**config.mk**
```make
export PLATFORM = asap7
export DESIGN_NAME = exec_lavagem
export DESIGN_NICKNAME = d
export VERILOG_FILES = /design/src/rtl/exec_lavagem.sv
export SDC_FILE = /design/constraint.sdc
export NUM_CORES = 1
export LEC_CHECK = 0
export CELL_PAD_IN_SITES_DETAIL_PLACEMENT = 0
export CELL_PAD_IN_SITES_GLOBAL_PLACEMENT = 2
export CORE_UTILIZATION = 42
export CORNER = TC
export CTS_BUF_LIST = BUFx16f_ASAP7_75t_R
export DETAILED_ROUTE_END_ITERATION = 12
export DONT_BUFFER_PORTS = 1
export GPL_ROUTABILITY_DRIVEN = 0
export GPL_TIMING_DRIVEN = 0
export PLACE_DENSITY = 0.95
export SYNTH_ARGS = -nofsm -noshare
export SYNTH_HDL_FRONTEND = slang
export SYNTH_SLANG_ARGS = --single-unit
```
**constraint.sdc**
```tcl
# times in ps, capacitances in fF
create_clock -name clk -period 390 [get_ports clk]
set_clock_uncertainty 5 [all_clocks]
set_input_delay 0 -clock clk [delete_from_list [all_inputs] [get_ports clk]]
set_output_delay 0 -clock clk [all_outputs]
set_load 2 [all_outputs]
```
**src/rtl/exec_lavagem.sv**
```systemverilog
// exec_lavagem: washing-machine program sequencer (Moore FSM).
//   Runs the wash program ENCHER -> LAVAR -> DRENAR -> CENTRIFUGAR -> FIM
//   or the dry program SECAR -> FIM. The wash length scales with the
//   latched mode, and the program can be frozen with pausa.
// Ports:
//   clk, rst        clock; synchronous active-low reset
//   modo[2:0]       program selector (latched on start)
//   start           run request, only honoured in IDLE with the door closed
//   porta           door closed (1) sensor; opening it aborts to ERRO
//   pausa           freeze the running program
//   fase[2:0]       current phase code
//   valvula, bomba, resist, motor[1:0]   actuators
//   trava           door lock
//   fim, erro       done / error flags
//   restante[7:0]   cycles left in the current timed phase
module exec_lavagem #(
    parameter int unsigned T_FILL  = 4,
    parameter int unsigned T_WASH  = 8,
    parameter int unsigned T_DRAIN = 3,
    parameter int unsigned T_SPIN  = 5,
    parameter int unsigned T_DRY   = 6
) (
    input  logic       clk,
    input  logic       rst,
    input  logic [2:0] modo,
    input  logic       start,
    input  logic       porta,
    input  logic       pausa,
    output logic [2:0] fase,
    output logic       valvula,
    output logic       bomba,
    output logic       resist,
    output logic       trava,
    output logic       fim,
    output logic       erro,
    output logic [1:0] motor,
    output logic [7:0] restante
);

    localparam int unsigned CNT_W = 8;

    // Counter load values are duration-1 so each phase lasts its full duration.
    localparam logic [CNT_W-1:0] LD_FILL  = CNT_W'(T_FILL - 1);
    localparam logic [CNT_W-1:0] LD_WASH1 = CNT_W'(T_WASH - 1);
    localparam logic [CNT_W-1:0] LD_WASH2 = CNT_W'(2 * T_WASH - 1);
    localparam logic [CNT_W-1:0] LD_WASH3 = CNT_W'(3 * T_WASH - 1);
    localparam logic [CNT_W-1:0] LD_DRAIN = CNT_W'(T_DRAIN - 1);
    localparam logic [CNT_W-1:0] LD_SPIN  = CNT_W'(T_SPIN - 1);
    localparam logic [CNT_W-1:0] LD_DRY   = CNT_W'(T_DRY - 1);

    localparam logic [2:0] M_MENU = 3'b000;
    localparam logic [2:0] M_SEC  = 3'b001;
    localparam logic [2:0] M_ECO  = 3'b010;
    localparam logic [2:0] M_NORM = 3'b011;
    localparam logic [2:0] M_PES  = 3'b100;

    localparam logic [1:0] MOT_OFF  = 2'b00;
    localparam logic [1:0] MOT_SLOW = 2'b01;
    localparam logic [1:0] MOT_FAST = 2'b10;

    typedef enum logic [2:0] {
        S_IDLE   = 3'b000,
        S_ENCHER = 3'b001,
        S_LAVAR  = 3'b010,
        S_DRENAR = 3'b011,
        S_CENTRI = 3'b100,
        S_SECAR  = 3'b101,
        S_FIM    = 3'b110,
        S_ERRO   = 3'b111
    } state_e;

    state_e           state_q, state_d;
    logic [CNT_W-1:0] cnt_q, cnt_d;
    logic [2:0]       mode_q, mode_d;
    logic             pause_q, pause_d;
    logic [CNT_W-1:0] wash_load;
    logic             timed;

    // Wash length follows the latched mode, never the live selector.
    always_comb begin
        case (mode_q)
            M_NORM:  wash_load = LD_WASH2;
            M_PES:   wash_load = LD_WASH3;
            default: wash_load = LD_WASH1;
        endcase
    end

    assign timed = (state_q == S_ENCHER) || (state_q == S_LAVAR) ||
                   (state_q == S_DRENAR) || (state_q == S_CENTRI) ||
                   (state_q == S_SECAR);

    // State register.
    always_ff @(posedge clk) begin
        if (!rst) begin
            state_q <= S_IDLE;
            cnt_q   <= '0;
            mode_q  <= '0;
            pause_q <= 1'b0;
        end else begin
            state_q <= state_d;
            cnt_q   <= cnt_d;
            mode_q  <= mode_d;
            pause_q <= pause_d;
        end
    end

    // Next-state logic: door open beats pause, pause beats phase completion.
    always_comb begin
        state_d = state_q;
        cnt_d   = cnt_q;
        mode_d  = mode_q;
        pause_d = 1'b0;
        case (state_q)
            S_IDLE: begin
                cnt_d = '0;
                if (start && porta) begin
                    mode_d = modo;
                    case (modo)
                        M_MENU: state_d = S_IDLE;
                        M_SEC: begin
                            state_d = S_SECAR;
                            cnt_d   = LD_DRY;
                        end
                        M_ECO, M_NORM, M_PES: begin
                            state_d = S_ENCHER;
                            cnt_d   = LD_FILL;
                        end
                        default: state_d = S_ERRO;
                    endcase
                end
            end
            S_ENCHER, S_LAVAR, S_DRENAR, S_CENTRI, S_SECAR: begin
                if (!porta) begin
                    state_d = S_ERRO;
                    cnt_d   = '0;
                end else if (pausa) begin
                    pause_d = 1'b1;
                end else if (cnt_q != '0) begin
                    cnt_d = cnt_q - CNT_W'(1);
                end else begin
                    case (state_q)
                        S_ENCHER: begin
                            state_d = S_LAVAR;
                            cnt_d   = wash_load;
                        end
                        S_LAVAR: begin
                            state_d = S_DRENAR;
                            cnt_d   = LD_DRAIN;
                        end
                        S_DRENAR: begin
                            state_d = S_CENTRI;
                            cnt_d   = LD_SPIN;
                        end
                        default: begin
                            state_d = S_FIM;
                            cnt_d   = '0;
                        end
                    endcase
                end
            end
            S_FIM, S_ERRO: begin
                cnt_d = '0;
                if (modo == M_MENU) begin
                    state_d = S_IDLE;
                end
            end
            default: begin
                state_d = S_IDLE;
                cnt_d   = '0;
            end
        endcase
    end

    // Output decode from registered state, counter and pause flag.
    always_comb begin
        fase     = S_IDLE;
        valvula  = 1'b0;
        bomba    = 1'b0;
        resist   = 1'b0;
        motor    = MOT_OFF;
        trava    = 1'b0;
        fim      = 1'b0;
        erro     = 1'b0;
        restante = '0;
        case (state_q)
            S_ENCHER, S_LAVAR, S_DRENAR, S_CENTRI, S_SECAR: fase = state_q;
            S_FIM:  fase = S_FIM;
            S_ERRO: fase = S_ERRO;
            default: fase = S_IDLE;
        endcase
        if (timed) begin
            trava    = 1'b1;
            restante = cnt_q;
            if (!pause_q) begin
                case (state_q)
                    S_ENCHER: valvula = 1'b1;
                    S_LAVAR:  motor = MOT_SLOW;
                    S_DRENAR: bomba = 1'b1;
                    S_CENTRI: begin
                        motor = MOT_FAST;
                        bomba = 1'b1;
                    end
                    S_SECAR: begin
                        resist = 1'b1;
                        motor  = MOT_SLOW;
                    end
                    default: motor = MOT_OFF;
                endcase
            end
        end
        fim  = (state_q == S_FIM);
        erro = (state_q == S_ERRO);
    end

endmodule
```
Word level (Yosys, flattened, before mapping)
Index checks and enable logic that the tools add are counted.
- register bits after elaboration: 15
- input bits: 8
- output and inout bits: 19
- add/sub/neg operators: 1
- equal/unequal tests: 17
- multiplexer cells: 32
- reduce and logical (&&, ||, !) cells: 16
- operators with widths (operator ; number):
    one-hot mux 8 bit (3 select lines) ; 2
    one-hot mux 3 bit (3 select lines) ; 4
    two-way mux 8 bit ; 4
    == test 3 bit (second input constant) ; 6
    two-way mux 3 bit ; 6
    == test 3 x 2 -> 1 bit (second input constant) ; 5
    two-way mux 1 bit ; 11
    one-hot mux 5 bit (2 select lines) ; 1
    nonzero test 8 bit ; 1
    subtractor 8 x 1 -> 8 bit (second input constant) ; 1
    == test 3 x 1 -> 1 bit (second input constant) ; 2
    logical NOT 3 bit ; 2
    != test 3 bit (second input constant) ; 2
    one-hot mux 3 bit (2 select lines) ; 1
    OR reduction 2 bit ; 3
    OR reduction 5 bit ; 1
    logical OR 1 bit ; 4
    two-way mux 2 bit ; 2
    != test 2 bit (second input constant) ; 2
    one-hot mux 2 bit (2 select lines) ; 1
    AND reduction 4 bit ; 1
    AND reduction 3 bit ; 1
    OR reduction 3 bit ; 1
    AND reduction 2 bit ; 1
    logical AND 1 bit ; 1

Longest topological paths before layout
Gate-level depths: netlist of the first run.
- depth in word-level cells: 7
- depth in mapped cells: 6
- depth with buffers taken out: 5

Worst setup path before layout of the first run
Ideal clock, no wire load.
- kind: register to register
- start: register state_q[0]
- end: register state_q[0]
- setup time: 17.8 ps
- arrival: 245.5 ps
- path slack: 121.8 ps
- stages on the path, launching flop included: 7
- buffers on the path: 1
- cells stage by stage: DFFHQNx1 BUFx6f AND3x1 AO32x1 AOI211x1 AND4x1 OA21x2
- cells in the longest elaborated chain, start to end: 6
- elaborated cells on any way between the ends: 20
- those cells by class: 11 x eq/ne; 5 x mux; 4 x reduce/logical
- RTL lines (item ; RTL line ; RTL):
    from (decl) ; 72 ; state_e state_q, state_d;
    from (signal assigned) ; 100 ; state_q <= state_d;
    == test 3 x 2 -> 1 bit or == test 3 x 1 -> 1 bit (tied branches) ; 113, 141 ;
    one-hot mux 3 bit (3 select lines) ; 141 ; case (state_q)
    two-way mux 3 bit ; 138 ; end else if (cnt_q != '0) begin
    two-way mux 3 bit ; 136 ; end else if (pausa) begin
    two-way mux 3 bit ; 133 ; if (!porta) begin
    one-hot mux 3 bit (3 select lines) ; 113 ; case (state_q)
Parallel ways exist; a longest one is shown, timed or not. The select of a mux whose other input is x is not followed.
A chain may end at the register's enable or synchronous reset.

Final worst setup path of the first run
- start: register state_q[2]
- end: register state_q[0]
The elaborated chain is that of the path after synthesis.

==> results.tsv, run 1 <==
stage	metric	value	unit
run_status	status	finished, final reports clean	
power	peak supply drop	0.004937	V
yosys	Seq/Total Area, Yosys	26.06	%
drt	via total after detailed routing	1306	
sta	Tcrit/Tclk final	72.23	%
critical_path	Crit Path Max Fanout	7	
layout	share of cells above drive strength 1	39.22	%
layout	Core Util, Final	51.09	%
yosys	syn_area_per_cell	0.1207	um2
drt	residual DRC count	0	
floorplan	chip width	8.321	um
sta	setup TNS	0	ps
sta	RSZ-0062 raised after global routing	false	
global_routing	Total GRT Usage	6.587	%
yosys	Mapped Nets	147	
yosys	largest cells by area after synthesis	DFFHQNx1 (26%), NOR2x1 (8.3%), AND3x1 (7.3%), NAND2x1 (5.2%), OA21x2 (4.9%)	
drt	Post-DRT Antenna Nets	0	
cts	CTS tree	done	
floorplan	starting density of the core	43.14	%
drt	TritonRoute pass-1 iters	2	
yosys	#FFs+latches synth	15	
yosys	top cell type's share of synthesized area	26.06	%
layout	synth-to-layout area growth	18.42	%
min_path	Hold Crit Class	input pin to flop	
layout	Layout Cells excl Fill	199	
sta	Max-slew headroom	73.21	%
yosys	Main synth FF type	DFFHQNx1	
critical_path	CP Capture Type	flop	
drt	post-DR wirelength/cell	1.754	um
drt	Initial DRC Count	41	
yosys	YS warnings	1	
yosys	top cell type by total area after synthesis	DFFHQNx1	
floorplan	Die Span Y	8.321	um
critical_path	Crit path required time	409	ps
yosys	fraction of registers with async set/reset	0	%
yosys	Netlist Area Pre-Place	16.78	um2
cts	H-tree depth	1	
place	dpl hpwl	251.8	um
layout	# fillers	222	
sta	Least-Margin Pin Slew	85.72	ps
cts	Worst-Skew Late Latency	36	ps
critical_path	Crit Path Class	flop to flop	
power	Overall Power	320.1	uW
sta	Final min period	281.7	ps
global_routing	total gr overflow	0	
drt	Routed WL	349	um
cts	clock slew at reported path FFs	9	ps
floorplan	num ports	27	
sta	# setup viols final	0	
drt	wire length on M3	154	um
cts	CTS root buf	BUFx16f	
power	Leak	17.44	nW
drt	Vias/cell	6.563	
critical_path	Arr. time, crit path	301	ps
place	Port Buffers	0	
critical_path	crit path launch type	flop	
drt	M4 wire length	37	um
cts	TritonCTS Buffers	3	
drt	M2 Wirelength	149	um
layout	fin nets	162	
place	Placed Cells	185	
global_routing	first-pass GRT wire length	567	um
sta	final count of hold timing violations	0	
layout	Antenna Cells	0	
yosys	Distinct cells, synth	33	
drt	Top Layer Used	M5	
cts	Sink Count	15	
sta	Final Slew Violations	0	
global_routing	largest net degree at the start of global routing	11	
sta	Hold WS	0.8097	ps
power	PwrDens	16110	nW/um2
floorplan	row count	23	
floorplan	Die ar.	69.24	um2
global_routing	number of global-route vias before repair	1175	
cts	clk buf depth	2	
floorplan	Core ar.	38.90	um2
yosys	cells after synthesis	139	
sta	FMAX	3.550	GHz
job	Max Cap Viol	0	
## repair_timing
action | in CTS | in global routing
hold buffers | 10 | 0
setup endpoints to repair | 0 | 0
resized for setup | 0 | 0
hold endpoints to repair | 14 | 0
setup buffers | 0 | 0
## cell usage after synthesis (2+ instances only)
| cell type | n |
|---|---|
| AND2x2 | 7 |
| AND3x1 | 14 |
| AND3x2 | 3 |
| AND4x1 | 5 |
| AND5x1 | 2 |
| AO21x1 | 6 |
| AO221x1 | 2 |
| AO32x1 | 4 |
| AOI211x1 | 2 |
| AOI21x1 | 2 |
| BUFx2 | 3 |
| BUFx6f | 3 |
| DFFHQNx1 | 15 |
| INVx1 | 10 |
| INVx2 | 3 |
| NAND2x1 | 10 |
| NOR2x1 | 16 |
| OA211x2 | 6 |
| OA21x2 | 8 |
| OR2x2 | 3 |
| OR3x1 | 3 |
## through the flow
| stage | worst slack [ps] | instance area [um2] |
|---|---|---|
| final | 108.3 | 19.87 |
| after global routing | 100.0 | 19.87 |
| after CTS | 108.5 | 19.87 |
| after detailed placement | 106.4 | 18.12 |
| after global placement | 109.0 | 18.12 |
| after floorplan | 121.8 | 16.78 |
## state kept, by name, summed over array words and instances, names as in the netlist
| name | flops |
|---|---|
| mode_q | 3 |
| pause_q | 1 |
| cnt_q | 8 |
| state_q | 3 |
## cell type report
class | count | area [um2] | share of cell area, %
multi-input cells | 103 | 10.94 | 55.03
flip-flops and latches | 15 | 4.374 | 22.01
well taps | 46 | 1.341 | 6.750
clock buffers | 3 | 0.9623 | 4.842
plain buffers | 8 | 0.8602 | 4.329
repair buffers | 10 | 0.7290 | 3.668
inverters | 13 | 0.6124 | 3.081
clock inverters | 1 | 0.05832 | 0.2935
## layout by cell type (no fill, tap or decap)
master    Yosys  layout
AO32x1        4       4
AND3x2        3       3
AO211x2       1       1
AOI211x1      2       2
OR2x2         3       3
INVx1        10      10
BUFx4f        1       1
AOI21x1       2       2
DFFHQNx1     15      15
NOR2x1       16      16
AND5x1        2       2
XNOR2x2       1       1
AND2x2        7       7
AO21x1        6       6
XOR2x2        1       1
AO22x1        1       1
NAND2x1      10      10
NAND2x2       1       1
NAND3x2       1       1
INVx2         3       4
OR2x6         1       1
BUFx6f        3       3
AO221x1       2       2
BUFx16f       0       3
AND5x2        1       1
BUFx3         1       1
OA21x2        8       8
BUFx2         3      13
NAND3x1       1       1
OR3x1         3       3
AND4x1        5       5
AND3x1       14      14
AND4x2        1       1
OA211x2       6       6
## routing by layer
layer / track usage [%] / vias to the layer above
M1: - / 519
M2: 15.72 / 699
M3: 11.70 / 77
M4: 2.866 / 11
M5: 1.986 / 0
M6: 0 / 0
M7: 0 / -
## worst paths after layout
check	startpoint	to	slack, ps	cells past startpoint
hold / removal	pausa	cnt_q[2]$_SDFFE_PN0P_	0.8	2
setup reg to reg	state_q[2]$_SDFFE_PN0P_	state_q[0]$_SDFFE_PN0P_	108	5
hold reg to reg	cnt_q[7]$_SDFFE_PN0P_	cnt_q[7]$_SDFFE_PN0P_	64	2
setup / recovery	state_q[2]$_SDFFE_PN0P_	state_q[0]$_SDFFE_PN0P_	108	5
## cell families (layout without fill, tap and decap cells)
group,count (synthesis),after routing,synth area share [%]
flops,15,15,26.06
simple gates,69,69,40.92
buf+inv,21,35,8.775
xor+xnor,2,2,1.911
compound gates,32,32,22.33
## critical path, cell delays in order, from the launching register on
cell	delay (ps)
DFFHQNx1	80
INVx2	34
AO32x1	40
AOI211x1	45
AND4x1	43
OA21x2	22
## report_power, final
part	total, mW	internal [mW]	leakage [nW]	switching, mW
Combinational	0.172	0.0776	12.5	0.0948
Sequential	0.0735	0.0627	3.33	0.0108
Clock	0.0742	0.0538	1.59	0.0204
No activity file was read; power rests on OpenSTA's default activity.
==> inputs of run 2 (changes only) <==
- CORE_UTILIZATION: 42 -> 39
- PLACE_DENSITY: 0.95 -> 0.9
- clock period: 390 -> 265 ps (I/O delays scaled with it)
==> run 2 against run 1 <==
Compared with the run above: first-iteration DRC count increased by 39%; fmax rose by 7.6%; clock-buffer cell count unchanged; sequential power grew 44%; routed wire length rose by 4.6%; via count grew 5.5%; worst setup slack worse by 100 ps; cell count up 4.5%; critical path depth grew 1; critical endpoint is now cnt_q[0]$_SDFFE_PN0P_; critical path type unchanged; utilization is 0.47 points higher.
==> results.tsv, run 2 (synthesized netlist as in run 1, its figures left out) <==
stage	metric	value	unit	change
sta	# setup viols final	0		unchanged
critical_path	max incr delay on CP	48	ps	-32 ps
global_routing	largest net degree at the start of global routing	11		unchanged
drt	M2 Wirelength	151	um	+1.3%
power	PwrDens	24210	nW/um2	+50%
layout	Core Util, Final	51.56	%	+0.47 points
critical_path	slowest CP cell	DFFHQNx1		
drt	Initial DRC Count	57		+39%
layout	most frequent cells in the layout	NOR2x1 (16), AND3x1 (14), DFFHQNx1 (14), BUFx2 (13), INVx1 (11)		
floorplan	Core ar.	40.24	um2	+3.4%
sta	FMAX	3.821	GHz	+7.6%
global_routing	Total GRT Usage	6.025	%	-0.56 points
run_status	status	finished, final reports clean		
critical_path	Crit Path Class	flop to flop		
layout	synth-to-layout area growth	23.63	%	
critical_path	Arr. time, crit path	279	ps	-21 ps
global_routing	first-pass GRT wire length	576	um	+1.6%
sta	Final Slew Violations	0		unchanged
layout	Antenna Cells	0		unchanged
drt	TritonRoute pass-1 iters	2		unchanged
floorplan	Die ar.	73.26	um2	+5.8%
sta	Final min period	261.7	ps	-20.01 ps
power	Overall Power	502.3	uW	+57%
layout	fin nets	171		+5.6%
cts	Worst-Skew Late Latency	36	ps	about the same
global_routing	total gr overflow	0		unchanged
job	Max Cap Viol	0		unchanged
floorplan	starting density of the core	41.70	%	-1.4 points
drt	wire length on M3	165	um	+7.1%
drt	M4 wire length	33	um	-11%
place	Placed Cells	185		unchanged
drt	Post-DRT Antenna Nets	0		unchanged
cts	TritonCTS Buffers	3		unchanged
critical_path	CP Capture Type	flop		
layout	Layout Cells excl Fill	208		+4.5%
drt	Routed WL	365	um	+4.6%
power	peak supply drop	0.006457	V	+31%
critical_path	Crit path required time	283	ps	-126 ps
floorplan	row count	23		unchanged
min_path	Hold Crit Class	input pin to flop		
place	Port Buffers	0		unchanged
drt	residual DRC count	0		unchanged
sta	setup TNS	0	ps	unchanged
layout	number of flip-flops in the largest register	8		unchanged
drt	post-DR wirelength/cell	1.755	um	about the same
layout	commonest non-fill, non-tap cell in the layout	NOR2x1		
sta	Max-slew headroom	76.19	%	+3.0 points
sta	RSZ-0062 raised after global routing	false		
cts	Sink Count	15		unchanged
floorplan	chip width	8.559	um	+2.9%
cts	clk buf depth	2		unchanged
cts	H-tree depth	1		unchanged
drt	via total after detailed routing	1378		+5.5%
power	Leak	18.96	nW	+8.7%
layout	top flop regs	cnt_q (8), mode_q (3), state_q (3)		
sta	Least-Margin Pin Slew	76.20	ps	-9.521 ps
floorplan	Die Span Y	8.559	um	+2.9%
critical_path	critical-path cell list	BUFx3 -> AND3x2 -> AND5x1 -> AO211x2 -> AO32x1 -> AND3x2		
place	dpl hpwl	267.6	um	+6.3%
sta	Tcrit/Tclk final	98.76	%	+27 points
drt	Vias/cell	6.625		+0.95%
layout	share of cells above drive strength 1	42.59	%	+3.4 points
critical_path	Top cell by count, worst path	AND3x2		
layout	Largest Register	cnt_q		
global_routing	number of global-route vias before repair	1203		+2.4%
cts	CTS root buf	BUFx16f		
floorplan	num ports	27		unchanged
cts	clock slew at reported path FFs	9	ps	about the same
sta	final count of hold timing violations	0		unchanged
critical_path	crit path launch type	flop		
cts	CTS tree	done		
critical_path	Crit Path Max Fanout	7		unchanged
[run 2: layer usage]
metal | GRT usage (%) | part of all wire, %
M3 | 10.82 | 45
M2 | 14.31 | 41
M7 | 0 | 0
M4 | 2.301 | 9.0
M6 | 0 | 0
M5 | 2.005 | 4.1
[run 2: final cells by class]
cell class	count	area [um2]
Fill cell	232	19.49
Multi-Input combinational cell	103	10.94
Sequential cell	15	4.389
Timing Repair Buffer	19	1.575
Tap cell	46	1.341
Clock buffer	3	0.9623
Buffer	8	0.8894
Inverter	13	0.6124
Clock inverter	1	0.04374
[run 2: worst max-delay path, delay by kind of cell (launching register included)]
family	cells	cell delay (ps)
simple gates	3	113
compound gates	2	54
flops	1	48
buf+inv	1	27
[run 2: power by group]
part	total (mW)	switching [mW]	internal [mW]
Sequential	0.106	0.0129	0.0929
Combinational	0.289	0.150	0.139
Clock	0.107	0.0285	0.0789
[run 2: per-stage QoR]
step                setup slack [ps]  cell area [um2]  hold slack [ps]
floorplan                    -0.6931            16.78           -3.148
global placement              -14.67            18.12           -1.119
detailed placement            -14.25            18.12          -0.4311
CTS                           0.6479            20.11           0.2865
global route                  0.3485            20.75            1.076
finish                         3.297            20.75           0.5734
[run 2: final timing paths]
| kind | from | end | slack (ps) | cells past startpoint |
|---|---|---|---|---|
| worst max register to register | cnt_q[5]$_SDFFE_PN0P_ | cnt_q[0]$_SDFFE_PN0P_ | 3 | 6 |
| worst max-delay path | cnt_q[5]$_SDFFE_PN0P_ | cnt_q[0]$_SDFFE_PN0P_ | 3 | 6 |
| worst min register to register | cnt_q[7]$_SDFFE_PN0P_ | cnt_q[7]$_SDFFE_PN0P_ | 65 | 2 |
| worst min-delay path | porta | cnt_q[1]$_SDFFE_PN0P_ | 0.6 | 2 |
[run 2: repair_timing]
action	4_1_cts	5_1_grt
setup buffers	2	7
pin swaps	0	2
hold buffers	10	0
setup endpoints to repair	4	5
gates resized for setup	1	1
endpoints found under the hold margin	14	0
==> inputs of run 3 (changes only) <==
- ABC_AREA: unset -> 1
==> run 3 against run 2 <==
Compared with the run above: worst hold slack improved by 1.0 ps; cell area is 15% higher; cell count up 16%; critical path type unchanged; highest routed layer unchanged.
==> results.tsv, run 3 <==
stage	metric	value	unit	change
cts	clock slew at reported path FFs	9	ps	about the same
place	pre-CTS setup slack	-3.734	ps	+10.52 ps
layout	number of flip-flops in the largest register	8		unchanged
yosys	YS warnings	1		unchanged
global_routing	first-pass GRT wire length	608	um	+5.6%
drt	TritonRoute pass-1 iters	3		+1
layout	top flop regs	cnt_q (8), mode_q (3), state_q (3)		
critical_path	Crit path required time	282	ps	about the same
critical_path	worst setup path start	state_q[2]$_SDFFE_PN0P_		
cts	clk buf depth	2		unchanged
power	PwrDens	24580	nW/um2	+1.5%
sta	Max-slew headroom	82.57	%	+6.4 points
place	post-place instance area	21.59	um2	+19%
yosys	top cell type by total area after synthesis	DFFHQNx1		
yosys	largest cells by area after synthesis	DFFHQNx1 (22%), NOR2x1 (11%), OAI21x1 (8.7%), NAND2x1 (7.8%), NAND3x1 (5.6%)		
cts	CTS root buf	BUFx16f		
layout	# fillers	265		+14%
layout	Design Area, Final	23.78	um2	+15%
yosys	synth cell count leaders	NOR2x1 (26), NAND2x1 (18), DFFHQNx1 (15), OAI21x1 (15), INVx1 (14)		
power	peak supply drop	0.005289	V	-18%
yosys	Distinct cells, synth	28		-15%
layout	Core Util, Final	47.52	%	-4.0 points
sta	# setup viols final	0		unchanged
floorplan	num ports	27		unchanged
sta	Tcrit/Tclk final	95.77	%	-3.0 points
cts	TritonCTS Buffers	3		unchanged
critical_path	crit path launch type	flop		
cts	Worst-Skew Late Latency	36	ps	about the same
yosys	fraction of registers with async set/reset	0	%	unchanged
sta	Least-Margin Pin Slew	55.78	ps	-20.42 ps
drt	post-DR wirelength/cell	1.539	um	-12%
yosys	top-count cell post-synth	NOR2x1		
sta	final count of hold timing violations	0		unchanged
sta	Final min period	253.8	ps	-7.901 ps
drt	wire length on M3	191	um	+16%
run_status	status	finished, final reports clean		
floorplan	Die ar.	84.16	um2	+15%
floorplan	chip width	9.174	um	+7.2%
global_routing	Total GRT Usage	5.634	%	-0.39 points
layout	fin nets	198		+16%
yosys	top cell type's share of synthesized area	21.79	%	-4.3 points
yosys	syn_area_per_cell	0.1181	um2	-2.2%
floorplan	Die Span Y	9.174	um	+7.2%
global_routing	total gr overflow	0		unchanged
drt	M4 wire length	19	um	-42%
critical_path	CP Capture Type	flop		
floorplan	row count	26		+13%
yosys	Main synth FF type	DFFHQNx1		
critical_path	Crit Path Class	flop to flop		
yosys	cells after synthesis	170		+22%
layout	share of cells above drive strength 1	32.28	%	-10 points
layout	synth-to-layout area growth	18.44	%	
cts	Sink Count	15		unchanged
yosys	Seq/Total Area, Yosys	21.79	%	-4.3 points
place	Port Buffers	0		unchanged
critical_path	reg2reg path depth	8		+2
critical_path	Crit Path Max Fanout	10		+3
sta	Final WS setup	11.20	ps	+7.901 ps
critical_path	Arr. time, crit path	270	ps	-9 ps
sta	Final Slew Violations	0		unchanged
layout	most frequent cells in the layout	NOR2x1 (26), NAND2x1 (18), INVx1 (15), OAI21x1 (15), DFFHQNx1 (14)		
sta	FMAX	3.940	GHz	+3.1%
drt	Top Layer Used	M5		
drt	Initial DRC Count	13		-77%
floorplan	Core ar.	50.04	um2	+24%
critical_path	FF-to-FF setup slack	11	ps	+8 ps
drt	M2 Wirelength	141	um	-6.6%
critical_path	Critical path destination	state_q[0]$_SDFFE_PN0P_		
drt	Vias/cell	5.751		-13%
job	Max Cap Viol	0		unchanged
layout	Largest Register	cnt_q		
yosys	#FFs+latches synth	15		unchanged
power	Leak	19.65	nW	+3.6%
drt	Routed WL	371	um	+1.6%
global_routing	largest net degree at the start of global routing	11		unchanged
cts	H-tree depth	1		unchanged
yosys	Netlist Area Pre-Place	20.08	um2	+20%
cts	CTS tree	done		
layout	Antenna Cells	0		unchanged
place	dpl hpwl	301.9	um	+13%
min_path	Hold Crit Class	input pin to flop		
drt	via total after detailed routing	1386		+0.58%
drt	Post-DRT Antenna Nets	0		unchanged
sta	RSZ-0062 raised after global routing	false		
critical_path	RR Startpoint	state_q[2]$_SDFFE_PN0P_		
global_routing	number of global-route vias before repair	1345		+12%
layout	commonest non-fill, non-tap cell in the layout	NOR2x1		
floorplan	starting density of the core	40.12	%	-1.6 points
drt	residual DRC count	0		unchanged
yosys	Mapped Nets	178		+21%
critical_path	Reg-to-Reg End	state_q[0]$_SDFFE_PN0P_		
## run 3: where the power goes
part	switching, mW	leakage [nW]	total (mW)	internal (mW)
Combinational	0.221	14.7	0.370	0.149
Clock	0.0291	1.56	0.108	0.0789
Sequential	0.0138	3.38	0.106	0.0926
Total	0.264	19.6	0.584	0.320
## run 3: layer usage
metal | up-vias | global-route usage [%]
M1 | 586 | -
M2 | 729 | 11.21
M3 | 52 | 11.85
M4 | 19 | 1.580
M5 | 0 | 2.553
M6 | 0 | 0
M7 | - | 0
## run 3: timing repair
item / 4_1_cts / 5_1_grt
hold endpoints to repair: 10 / 0
pin swaps: 0 / 1
gates resized for setup: 1 / 0
hold buffers: 10 / 0
setup buffers: 0 / 5
endpoints found under the setup margin: 2 / 3
## run 3: cell type report
| class | instances | area, um2 | area share [%] |
|---|---|---|---|
| Multi-Input combinational cell | 131 | 14.20 | 59.72 |
| Sequential cell | 15 | 4.389 | 18.45 |
| Tap cell | 52 | 1.516 | 6.376 |
| Timing Repair Buffer | 15 | 1.166 | 4.905 |
| Clock buffer | 3 | 0.9623 | 4.047 |
| Inverter | 19 | 0.9331 | 3.924 |
| Buffer | 5 | 0.5686 | 2.391 |
| Clock inverter | 1 | 0.04374 | 0.1839 |
## run 3: how the worst min path moves through the flow
stage               startpoint                       to  slack [ps]  cells after the start
global placement           rst   mode_q[0]$_SDFFE_PN0P_           2                      1
detailed placement         rst   mode_q[0]$_SDFFE_PN0P_           2                      1
CTS                      pausa    cnt_q[4]$_SDFFE_PN0P_           1                      4
finish                 modo[1]  state_q[2]$_SDFFE_PN0P_           2                      5
global route             pausa    cnt_q[4]$_SDFFE_PN0P_           3                      4
floorplan                  rst   mode_q[0]$_SDFFE_PN0P_           2                      1
## run 3: through the flow
stage	total power [mW]	std cells	setup TNS, ps	hold slack [ps]
floorplan	0.4157	170	0	2.020
global placement	0.4410	222	-9.753	2.343
global route	0.6049	241	0	3.212
detailed placement	0.4432	222	-9.264	2.447
finish	0.5845	241	0	1.583
CTS	0.5568	236	0	1.364
## run 3: logic make-up after synthesis
group	synth area share, %
simple gates	47.20
compound gates	20.33
buf+inv	7.480
flops	21.79
xor+xnor	3.195
## run 3: worst max-delay path, stage by stage (launching register included)
cell	delay, ps
DFFHQNx1	50
BUFx6f	28
NOR2x2	22
INVx3	16
NAND2x2	31
NOR2x2	32
NOR2x2	23
NAND3x1	15
AOI21x1	14
